`src/rtl/ecc_serial_host_pkg.sv`:
```
// Shared definitions for the ECC serial host: mode/state encodings, default
// word width and the mode-to-width helper.
package ecc_serial_host_pkg;

  localparam int unsigned MAX_BITS_DEFAULT = 128;

  typedef enum logic [1:0] {
    BITS16  = 2'b00,
    BITS32  = 2'b01,
    BITS64  = 2'b10,
    BITS128 = 2'b11
  } mode_e;

  typedef enum logic [2:0] {
    ST_IDLE  = 3'd0,
    ST_START = 3'd1,
    ST_MODE  = 3'd2,
    ST_SEND  = 3'd3,
    ST_WAIT  = 3'd4,
    ST_RECV  = 3'd5,
    ST_DONE  = 3'd6
  } state_e;

  // Index of the most significant active bit (N-1) for a width mode.
  function automatic logic [6:0] mode_last(input logic [1:0] mode);
    case (mode_e'(mode))
      BITS16:  return 7'd15;
      BITS32:  return 7'd31;
      BITS64:  return 7'd63;
      default: return 7'd127;
    endcase
  endfunction

endpackage

```
`src/rtl/ecc_serial_host_if.sv`:
```
// Bus-side command/result handshake plus the wrapper's serial pins.
// The host uses the slave modport; the job issuer/wrapper side uses master.
interface ecc_serial_host_if #(
  parameter int unsigned MAX_BITS = ecc_serial_host_pkg::MAX_BITS_DEFAULT
);
  logic                cmd_valid;
  logic                cmd_ready;
  logic [1:0]          cmd_mode;
  logic [MAX_BITS-1:0] cmd_a;
  logic [MAX_BITS-1:0] cmd_prime;
  logic [MAX_BITS-1:0] cmd_px;
  logic [MAX_BITS-1:0] cmd_py;
  logic [MAX_BITS-1:0] cmd_mul;
  logic                res_valid;
  logic                res_ready;
  logic [MAX_BITS-1:0] res_x;
  logic [MAX_BITS-1:0] res_y;
  logic                res_err;
  logic                busy;
  logic                s_data_valid;
  logic                s_mode;
  logic                s_a;
  logic                s_prime;
  logic                s_px;
  logic                s_py;
  logic                s_mul;
  logic                s_res_valid;
  logic                s_res_x;
  logic                s_res_y;

  modport slave (
    input  cmd_valid, cmd_mode, cmd_a, cmd_prime, cmd_px, cmd_py, cmd_mul,
    input  res_ready, s_res_valid, s_res_x, s_res_y,
    output cmd_ready, res_valid, res_x, res_y, res_err, busy,
    output s_data_valid, s_mode, s_a, s_prime, s_px, s_py, s_mul
  );

  modport master (
    output cmd_valid, cmd_mode, cmd_a, cmd_prime, cmd_px, cmd_py, cmd_mul,
    output res_ready, s_res_valid, s_res_x, s_res_y,
    input  cmd_ready, res_valid, res_x, res_y, res_err, busy,
    input  s_data_valid, s_mode, s_a, s_prime, s_px, s_py, s_mul
  );

endinterface

```
`src/rtl/ecc_serial_host_piso_shreg.sv`:
```
// Loadable MSB-first parallel-in/serial-out shift register (module ecc_piso_shreg).
// The serial tap is bit N-1 of the selected mode; output bit is registered.
module ecc_piso_shreg
  import ecc_serial_host_pkg::*;
#(
  parameter int unsigned MAX_BITS = MAX_BITS_DEFAULT
) (
  input  logic                clk,
  input  logic                rst,
  input  logic                load_i,
  input  logic                shift_i,
  input  logic [1:0]          mode_i,
  input  logic [MAX_BITS-1:0] data_i,
  output logic                bit_o
);

  logic [MAX_BITS-1:0] data_q;
  logic                bit_q;
  logic [6:0]          tap;

  assign tap   = mode_last(mode_i);
  assign bit_o = bit_q;

  // Bits above the tap fall off the top as the word shifts left.
  always_ff @(posedge clk or posedge rst) begin
    if (rst) begin
      data_q <= '0;
      bit_q  <= 1'b0;
    end else begin
      if (load_i) begin
        data_q <= data_i;
      end else if (shift_i) begin
        data_q <= {data_q[MAX_BITS-2:0], 1'b0};
      end
      bit_q <= shift_i ? data_q[tap] : 1'b0;
    end
  end

endmodule

```
`src/rtl/ecc_serial_host.sv`:
```
// Host end of the ECC bit-serial link: serializes one job, deserializes the result.
// Optional WAIT timeout enabled by defining ECC_HOST_TIMEOUT_EN.
module ecc_serial_host
  import ecc_serial_host_pkg::*;
#(
  parameter int unsigned MAX_BITS = MAX_BITS_DEFAULT
`ifdef ECC_HOST_TIMEOUT_EN
  , parameter int unsigned TIMEOUT_CYCLES = 65535
`endif
) (
  input  logic               clk,
  input  logic               rst,
  ecc_serial_host_if.slave   bus
);

  state_e              state_q;
  logic [1:0]          mode_q;
  logic [6:0]          cnt_q;
  logic                s_dv_q;
  logic                s_mode_q;
  logic [MAX_BITS-1:0] rx_x_q;
  logic [MAX_BITS-1:0] rx_y_q;
  logic                res_valid_q;
  logic                res_err_q;
  logic [6:0]          last;
  logic                load;
  logic                shift_en;
  logic [4:0]          s_bits;
  logic [4:0][MAX_BITS-1:0] ops;

`ifdef ECC_HOST_TIMEOUT_EN
  logic [31:0] tmo_q;
  logic [31:0] tmo_d;
  assign tmo_d = tmo_q + 32'd1;
`endif

  assign last = mode_last(mode_q);
  assign load = (state_q == ST_IDLE) && bus.cmd_valid;
  // Shifting starts on the second MODE cycle so bit N-1 appears on the first SEND cycle.
  assign shift_en = ((state_q == ST_MODE) && (cnt_q == 7'd1)) ||
                    ((state_q == ST_SEND) && (cnt_q != 7'd0));
  assign ops = {bus.cmd_mul, bus.cmd_py, bus.cmd_px, bus.cmd_prime, bus.cmd_a};

  for (genvar g = 0; g < 5; g++) begin : g_piso
    ecc_piso_shreg #(.MAX_BITS(MAX_BITS)) u_piso (
      .clk     (clk),
      .rst     (rst),
      .load_i  (load),
      .shift_i (shift_en),
      .mode_i  (mode_q),
      .data_i  (ops[g]),
      .bit_o   (s_bits[g])
    );
  end

  always_ff @(posedge clk or posedge rst) begin
    if (rst) begin
      state_q     <= ST_IDLE;
      mode_q      <= 2'b00;
      cnt_q       <= 7'd0;
      s_dv_q      <= 1'b0;
      s_mode_q    <= 1'b0;
      rx_x_q      <= '0;
      rx_y_q      <= '0;
      res_valid_q <= 1'b0;
      res_err_q   <= 1'b0;
`ifdef ECC_HOST_TIMEOUT_EN
      tmo_q       <= 32'd0;
`endif
    end else begin
      case (state_q)
        ST_IDLE: begin
          if (bus.cmd_valid) begin
            mode_q  <= bus.cmd_mode;
            s_dv_q  <= 1'b1;
            rx_x_q  <= '0;
            rx_y_q  <= '0;
            state_q <= ST_START;
          end
        end
        ST_START: begin
          s_dv_q   <= 1'b0;
          s_mode_q <= mode_q[1];
          cnt_q    <= 7'd0;
          state_q  <= ST_MODE;
        end
        ST_MODE: begin
          if (cnt_q == 7'd0) begin
            s_mode_q <= mode_q[0];
            cnt_q    <= 7'd1;
          end else begin
            s_mode_q <= 1'b0;
            cnt_q    <= last;
            state_q  <= ST_SEND;
          end
        end
        ST_SEND: begin
          if (cnt_q == 7'd0) begin
            state_q <= ST_WAIT;
`ifdef ECC_HOST_TIMEOUT_EN
            tmo_q   <= 32'd0;
`endif
          end else begin
            cnt_q <= cnt_q - 7'd1;
          end
        end
        ST_WAIT: begin
          if (bus.s_res_valid) begin
            rx_x_q  <= {rx_x_q[MAX_BITS-2:0], bus.s_res_x};
            rx_y_q  <= {rx_y_q[MAX_BITS-2:0], bus.s_res_y};
            cnt_q   <= last;
            state_q <= ST_RECV;
          end
`ifdef ECC_HOST_TIMEOUT_EN
          else if (tmo_d == TIMEOUT_CYCLES) begin
            rx_x_q      <= '0;
            rx_y_q      <= '0;
            res_valid_q <= 1'b1;
            res_err_q   <= 1'b1;
            state_q     <= ST_DONE;
          end else begin
            tmo_q <= tmo_d;
          end
`endif
        end
        ST_RECV: begin
          // cnt_q holds the number of bits still expected.
          if (bus.s_res_valid) begin
            rx_x_q <= {rx_x_q[MAX_BITS-2:0], bus.s_res_x};
            rx_y_q <= {rx_y_q[MAX_BITS-2:0], bus.s_res_y};
            if (cnt_q == 7'd1) begin
              res_valid_q <= 1'b1;
              state_q     <= ST_DONE;
            end else begin
              cnt_q <= cnt_q - 7'd1;
            end
          end else begin
            rx_x_q      <= '0;
            rx_y_q      <= '0;
            res_valid_q <= 1'b1;
            res_err_q   <= 1'b1;
            state_q     <= ST_DONE;
          end
        end
        ST_DONE: begin
          if (bus.res_ready) begin
            res_valid_q <= 1'b0;
            res_err_q   <= 1'b0;
            state_q     <= ST_IDLE;
          end
        end
        default: state_q <= ST_IDLE;
      endcase
    end
  end

  assign bus.cmd_ready    = (state_q == ST_IDLE);
  assign bus.busy         = (state_q != ST_IDLE);
  assign bus.s_data_valid = s_dv_q;
  assign bus.s_mode       = s_mode_q;
  assign bus.s_a          = s_bits[0];
  assign bus.s_prime      = s_bits[1];
  assign bus.s_px         = s_bits[2];
  assign bus.s_py         = s_bits[3];
  assign bus.s_mul        = s_bits[4];
  assign bus.res_valid    = res_valid_q;
  assign bus.res_err      = res_err_q;
  assign bus.res_x        = rx_x_q;
  assign bus.res_y        = rx_y_q;

endmodule

```
`src/flat_wrapper.sv`:
```
// flat-port wrapper written by rule: the top's interface ports become plain ports
module ecc_serial_host_flat import ecc_serial_host_pkg::*;
#(
  parameter int unsigned MAX_BITS = MAX_BITS_DEFAULT

)
  (clk, rst, bus_cmd_valid, bus_cmd_mode, bus_cmd_a, bus_cmd_prime, bus_cmd_px, bus_cmd_py, bus_cmd_mul, bus_res_ready, bus_s_res_valid, bus_s_res_x, bus_s_res_y, bus_cmd_ready, bus_res_valid, bus_res_x, bus_res_y, bus_res_err, bus_busy, bus_s_data_valid, bus_s_mode, bus_s_a, bus_s_prime, bus_s_px, bus_s_py, bus_s_mul);
  ecc_serial_host_if #(.MAX_BITS(MAX_BITS)) bus_i ();
  input  logic clk;
  input  logic rst;
  input wire logic [$bits(bus_i.cmd_valid)-1:0] bus_cmd_valid;
  input wire logic [$bits(bus_i.cmd_mode)-1:0] bus_cmd_mode;
  input wire logic [$bits(bus_i.cmd_a)-1:0] bus_cmd_a;
  input wire logic [$bits(bus_i.cmd_prime)-1:0] bus_cmd_prime;
  input wire logic [$bits(bus_i.cmd_px)-1:0] bus_cmd_px;
  input wire logic [$bits(bus_i.cmd_py)-1:0] bus_cmd_py;
  input wire logic [$bits(bus_i.cmd_mul)-1:0] bus_cmd_mul;
  input wire logic [$bits(bus_i.res_ready)-1:0] bus_res_ready;
  input wire logic [$bits(bus_i.s_res_valid)-1:0] bus_s_res_valid;
  input wire logic [$bits(bus_i.s_res_x)-1:0] bus_s_res_x;
  input wire logic [$bits(bus_i.s_res_y)-1:0] bus_s_res_y;
  output wire logic [$bits(bus_i.cmd_ready)-1:0] bus_cmd_ready;
  output wire logic [$bits(bus_i.res_valid)-1:0] bus_res_valid;
  output wire logic [$bits(bus_i.res_x)-1:0] bus_res_x;
  output wire logic [$bits(bus_i.res_y)-1:0] bus_res_y;
  output wire logic [$bits(bus_i.res_err)-1:0] bus_res_err;
  output wire logic [$bits(bus_i.busy)-1:0] bus_busy;
  output wire logic [$bits(bus_i.s_data_valid)-1:0] bus_s_data_valid;
  output wire logic [$bits(bus_i.s_mode)-1:0] bus_s_mode;
  output wire logic [$bits(bus_i.s_a)-1:0] bus_s_a;
  output wire logic [$bits(bus_i.s_prime)-1:0] bus_s_prime;
  output wire logic [$bits(bus_i.s_px)-1:0] bus_s_px;
  output wire logic [$bits(bus_i.s_py)-1:0] bus_s_py;
  output wire logic [$bits(bus_i.s_mul)-1:0] bus_s_mul;
  assign bus_i.cmd_valid = bus_cmd_valid;
  assign bus_i.cmd_mode = bus_cmd_mode;
  assign bus_i.cmd_a = bus_cmd_a;
  assign bus_i.cmd_prime = bus_cmd_prime;
  assign bus_i.cmd_px = bus_cmd_px;
  assign bus_i.cmd_py = bus_cmd_py;
  assign bus_i.cmd_mul = bus_cmd_mul;
  assign bus_i.res_ready = bus_res_ready;
  assign bus_i.s_res_valid = bus_s_res_valid;
  assign bus_i.s_res_x = bus_s_res_x;
  assign bus_i.s_res_y = bus_s_res_y;
  assign bus_cmd_ready = bus_i.cmd_ready;
  assign bus_res_valid = bus_i.res_valid;
  assign bus_res_x = bus_i.res_x;
  assign bus_res_y = bus_i.res_y;
  assign bus_res_err = bus_i.res_err;
  assign bus_busy = bus_i.busy;
  assign bus_s_data_valid = bus_i.s_data_valid;
  assign bus_s_mode = bus_i.s_mode;
  assign bus_s_a = bus_i.s_a;
  assign bus_s_prime = bus_i.s_prime;
  assign bus_s_px = bus_i.s_px;
  assign bus_s_py = bus_i.s_py;
  assign bus_s_mul = bus_i.s_mul;
  ecc_serial_host #(.MAX_BITS(MAX_BITS)) u_core (.clk(clk), .rst(rst), .bus(bus_i));
endmodule
```
`config.mk`:
```
export PLATFORM = ihp-sg13g2
export DESIGN_NAME = ecc_serial_host_flat
export DESIGN_NICKNAME = d
export VERILOG_FILES = /design/src/rtl/ecc_serial_host_pkg.sv /design/src/rtl/ecc_serial_host_if.sv /design/src/rtl/ecc_serial_host_piso_shreg.sv /design/src/rtl/ecc_serial_host.sv /design/src/flat_wrapper.sv
export SDC_FILE = /design/constraint.sdc
export NUM_CORES = 2
export LEC_CHECK = 0
export ABC_AREA = 1
export BUFFER_PORTS_ARGS = -buffer_cell sg13g2_buf_2
export CAP_MARGIN = 30
export CORE_ASPECT_RATIO = 0.6
export CORE_UTILIZATION = 55
export DETAILED_ROUTE_END_ITERATION = 6
export PLACE_DENSITY = 0.81
export SYNTH_ARGS = -nofsm -noshare
export SYNTH_HDL_FRONTEND = slang
export SYNTH_SLANG_ARGS = --single-unit
```
`constraint.sdc`:
```
create_clock -name clk -period 47 [get_ports clk]
set_clock_uncertainty 0.05 [all_clocks]
set_input_delay 7.05 -clock clk [delete_from_list [all_inputs] [get_ports clk]]
set_output_delay 7.05 -clock clk [all_outputs]
set_load 0.01 [all_outputs]
```
==> Yosys cells after proc, flatten, opt, wreduce, memory -nomap -nowiden <==
Index checks and enable logic that the tools add are counted.
{ "classes": {"n_reduce_logical": 22, "n_mux": 57, "addsub": 1, "shift": 0, "magnitude_cmp": 1, "n_bitwise": 0, "multipliers": 0, "n_eq_ne": 19, "div_mod_pow": 0} }
{ "op_table": {"columns": ["cell", "count"], "rows": [
  ["128-bit 2-to-1 mux", 15],
  ["128-bit one-hot mux with 3 select lines", 2],
  ["1-bit binary-select mux with 7-bit select", 5],
  ["7-bit 2-to-1 mux", 5],
  ["7-bit one-hot mux with 5 select lines", 1],
  ["3-bit 2-to-1 mux", 7],
  ["3-bit one-hot mux with 7 select lines", 1],
  ["7-bit one-hot mux with 3 select lines", 1],
  ["2-bit inequality test (second input constant)", 9],
  ["1-bit 2-to-1 mux", 16],
  ["3-bit == test (second input constant)", 3],
  ["3-bit AND reduction", 3],
  ["7-bit by 8-bit less-than comparator with 1-bit output (second input constant)", 1],
  ["1-bit one-hot mux with 2 select lines", 4],
  ["2-bit nonzero test", 4],
  ["7-bit by 1-bit == test with 1-bit output (second input constant)", 1],
  ["7-bit logical NOT", 1],
  ["7-bit nonzero test", 1],
  ["7-bit by 1-bit subtractor with 7-bit output (second input constant)", 1],
  ["3-bit by 2-bit == test with 1-bit output (second input constant)", 2],
  ["6-bit AND reduction", 1],
  ["3-bit nonzero test", 2],
  ["5-bit AND reduction", 1],
  ["5-bit nonzero test", 1],
  ["9 further kinds", 12]
]} }
{ "word_totals": {"regBits": 917, "latchBits": 0, "inputBits": 649, "romBits": 0, "ram_bits": 0, "mem_count": 0, "out_inout_bits": 267} }

==> Logic depth before layout (Yosys ltp) <==
{ "depth": {"ltp_word": 5, "ltp_mapped": 12, "depth_no_buf": 10} }

==> Hierarchy <==
A second synthesis with hierarchy kept.
{ "hier_totals": {"cells_unflattened": 4146, "hier_area_um2": 74867.7} }
{ "modules_own_cells": {"columns": ["mod", "seq_area_each_um2", "cells_per_inst", "area_each_um2", "n_inst"], "rows": [
  ["ecc_piso_shreg", 6319.6, 576, 10386.4, 5],
  ["ecc_serial_host", 13325.0, 1266, 22935.8, 1]
]} }

==> Worst setup path before layout <==
OpenSTA, ideal clock, no wires.
{ "synth_path": {"kind": "input to register", "from": "input port bus_cmd_valid", "to": "register u_core.g_piso[0].u_piso.data_q[126]", "path_buffers": 5, "slack_ps": 39010, "path_stages": 10, "t_required_ps": 46824, "arrival_ps": 7814, "setup_time_ps": 126, "path_cell_list": "inv_1 -> nor2_1 -> buf_2 -> inv_1 -> nand3_1 -> buf_8 -> buf_16 -> buf_16 -> buf_8 -> o21ai_1"} }
{ "synth_via": {"elab_chain_len": 2, "word_cells_on_any_way": 3, "classes_between": "mux (1); reduce/logical (2)"} }
{ "synth_rtl": {"columns": ["item", "line_no", "rtl"], "rows": [
  ["start: declaration", "flat_wrapper.sv:11", "input wire logic [$bits(bus_i.cmd_valid)-1:0] bus_cmd_valid;"],
  ["1-bit logical AND *", "ecc_serial_host.sv:38", "assign load = (state_q == ST_IDLE) && bus.cmd_valid;"],
  ["128-bit 2-to-1 mux or 2-bit nonzero test (tied branches)", null, null],
  ["end signal: assignment", "ecc_serial_host_piso_shreg.sv:31", "data_q <= data_i;"],
  ["end signal: assignment", "ecc_serial_host_piso_shreg.sv:33", "data_q <= {data_q[MAX_BITS-2:0], 1'b0};"],
  ["end: declaration", "ecc_serial_host_piso_shreg.sv:17", "logic [MAX_BITS-1:0] data_q;"]
]} }
Every way passes the cells marked *; elsewhere a longest branch is shown, timed or not.
A chain may end at the register's enable or synchronous reset.

==> Worst setup path after layout <==
{ "layout_path": {"from": "input port bus_cmd_valid", "to": "register u_core.g_piso[0].u_piso.data_q[105]"} }
Same word-level chain as after synthesis.

==> flow_summary.ini <==
[global_route]
grt_max_degree = 17
grt_pass1_vias = 39300
grt-ovfl-total = 0
antenna_found_initial = 1
grt_use_total_pct = 14.1
grt_first_pass_wirelength_mm = 290

[synth]
syn_inst = 4881
post-synth-top-area-cell = dfrbpq_1
synth-seq-cells = 917
synth_area_mm2 = 0.0800
synth_nets = 5530
ys_types = 25
ys_seq_area_share_pct = 56.1
synth.avg_cell_area_um2 = 16.4
synth_top_area_share_pct = 56.1
synthTopCellsByArea = dfrbpq_1 56%, o21ai_1 11%, a21oi_1 6.6%
yosysWarningCount = 1

[power_and_ir_drop]
leakage_nw = 3680
seqPwrFrac_pct = 48.6
p_comb_share_pct = 23.9
switchingPower_mw = 0.800
power_density_mw_per_mm2 = 30.6
intPower_mw = 2.13
clockPowerShare_pct = 27.4
peakVddDrop_v = 0.00100
p_sw_share_pct = 27.2

[timing]
final_hold_viol_count = 0
fmax_ghz = 0.101
setup_viol = 0
slew_headroom_pct = 86.0
rsz0062_at_grt = false
timing.setup.tns_ns = 0
period_minus_slack_ns = 9.92
drv_fanout = 1
period_share_pct = 21.1
hold_slack_ns = 0.243
worst_pin_slew_ns = 0.351
maxSlewViolCount = 0
timing.final.ws_setup_ns = 37.08

[layout]
fin_nets = 6918
fillCellCount = 6526
mostFrequentLayoutCells = 970 x o21ai_1, 917 x dfrbpq_1, 915 x buf_2
final_common_cell = o21ai_1
syn2layout_area_growth_pct = 20.1
layout-drive-gt1-share_pct = 17.6
antenna_cells = 0

[floorplanning]
die_h_um = 330
die_area_mm2 = 0.174
std_cell_rows = 77
ios = 916
coreArea_mm2 = 0.143
num_tap_cells = 0
die_w_um = 527
start_util_pct = 55.9

[route]
ant_nets = 0
first_iter_violations = 2665
post_drt_wl_per_cell_um = 31.4
dr.pass1.iters = 5
vias_per_cell = 6.28
num_vias = 39400
drc = 0
wl_mm = 197

[cts]
post_cts.repair.setup_buffers = 0
max-clock-path-buffers = 4
clock-sinks = 917
hold_buffers = 0
cts.clk_slew.worst_paths_ns = 0.02
cts-root-buf = buf_16
clk_latency_ns = 0.42
cts_tree = done
postCtsResizedCells = 0
h-tree-depth = 5
cts_inserted_buffers = 164

[placement]
io_buffers = 915
gp_congestion = 0.598
pre_cts_ws_ns = 36.72
dp_hpwl_mm = 154

[critical_path]
worstPathRequired_ns = 47.23
crit_path_start = bus_cmd_valid
start_kind = input port
cp_num_cells = 19
rr_endpoint = u_core.g_piso[0].u_piso.data_q[105]
endpoint = u_core.g_piso[0].u_piso.data_q[105]
path_common_cell = buf_1
cp.buffers_inverters = 15
slowest_delay_ns = 0.26
r2r_slack_ns = 43.31
crit_path_max_fanout = 8
crit_family = buffers and inverters
slowest_stage = buf_1
r2r-start = u_core.state_q[0]
crit_type = input port to register
cp_cell_sequence = buf_2, inv_1, nor2_1, buf_1, buf_1, buf_1, buf_1, buf_1, buf_1, buf_1, buf_1, buf_1, buf_1, buf_1, buf_1, buf_1, nand2b_1, o21ai_1, a21oi_1
cp-end-kind = register
rr_worst_depth = 19
arrival_ns = 10.14

[hold_path]
hp-class = register to register

[run_status]
violations = max-fanout violations
run_status = complete, but fails checks

[run]
maxCapViolCount = 0
[Yosys cell counts]
library cell / number
o21ai_1: 970
dfrbpq_1: 917
a21oi_1: 581
nor2_1: 580
nand2b_1: 557
inv_1: 359
nand3_1: 270
nand2_1: 221
buf_2: 206
buf_4: 98
buf_8: 71
buf_16: 7
a22oi_1: 6
buf_1: 6
nor2_2: 6
nor2b_1: 6
a221oi_1: 5
nand3b_1: 3
nor3_1: 3
inv_2: 2
nand2_2: 2
nand4_1: 2
a21o_1: 1
mux2_1: 1
nor3_2: 1
[through the flow]
stage	area (um^2)	std cells	total power [mW]	utilization [%]
floorplan	80000	4881	2.08	-
finish	96100	6281	2.94	67.1
global route	96100	6281	3.06	67.1
CTS	96100	6281	2.92	67.1
detailed placement	88000	6103	2.11	61.5
global placement	88000	6103	2.08	61.5
[area by class of cell]
cell class                      instances  area, um^2  area share (%)
Clock buffer                          178        8050            8.38
Timing Repair Buffer                 1610       13300            13.9
Inverter                              361        1970            2.05
Sequential cell                       917       44900            46.8
Multi-Input combinational cell       3215       27800            28.9
[power groups by stage]
| stage | Combinational (mW) | Clock, mW | Sequential (mW) |
|---|---|---|---|
| finish | 0.703 | 0.805 | 1.43 |
| global route | 0.787 | 0.833 | 1.44 |
| CTS | 0.692 | 0.803 | 1.43 |
| detailed placement | 0.679 | 0 | 1.43 |
| global placement | 0.649 | 0 | 1.43 |
| floorplan | 0.614 | 0 | 1.47 |
[flip-flops by register name, summed over array words and instances (netlist names)]
| signal | cells |
|---|---|
| u_core.g_piso.u_piso.data_q | 640 |
| u_core.mode_q | 2 |
| u_core.cnt_q | 7 |
| u_core.bus.res_y | 128 |
| u_core.bus.res_err | 1 |
| u_core.bus.s_data_valid | 1 |
| u_core.bus.s_mode | 1 |
| u_core.g_piso.u_piso.bit_o | 5 |
| u_core.bus.res_valid | 1 |
| u_core.state_q | 3 |
| u_core.bus.res_x | 128 |
[how the worst min path moves through the flow]
stage | from | endpoint | slack [ns] | cells after the start
4_1_cts | u_core.bus.res_y[79] | u_core.bus.res_y[80] | 0.18 | 2
2_1_floorplan | u_core.g_piso[0].u_piso.data_q[127] | u_core.g_piso[0].u_piso.data_q[127] | 0.23 | 2
6_report | u_core.bus.res_y[79] | u_core.bus.res_y[80] | 0.24 | 2
5_1_grt | u_core.bus.res_y[79] | u_core.bus.res_y[80] | 0.20 | 2
3_5_place_dp | u_core.bus.res_valid | u_core.bus.res_valid | 0.24 | 2
3_3_place_gp | u_core.bus.s_data_valid | u_core.bus.s_data_valid | 0.24 | 2
[per-layer routing]
layer   global-route usage, %  wire (um)
Metal5                      0        208
Metal4                  0.664      10100
Metal3                   22.9      88900
Metal2                   33.9      97900
[worst register-to-register path, delay by kind of cell (launching register included)]
family                 cells  stage delay (ns)
DFF                        1             0.26
AOI/OAI and AO/OA          2             0.16
buffers and inverters     13             2.48
and+or+nand+nor            4             0.62
[cells by family (layout without fill, tap and decap cells)]
logic type             after synthesis  count (layout)  synth area share [%]
flip-flops                         917             917                  56.1
AO/OA/AOI/OAI                     1563            1563                  17.8
multiplexers                         1               1                0.0227
AND/OR/NAND/NOR                   1651            1651                  16.9
buffers and inverters              749            2149                  9.12
(Power assumes the default switching activity.)
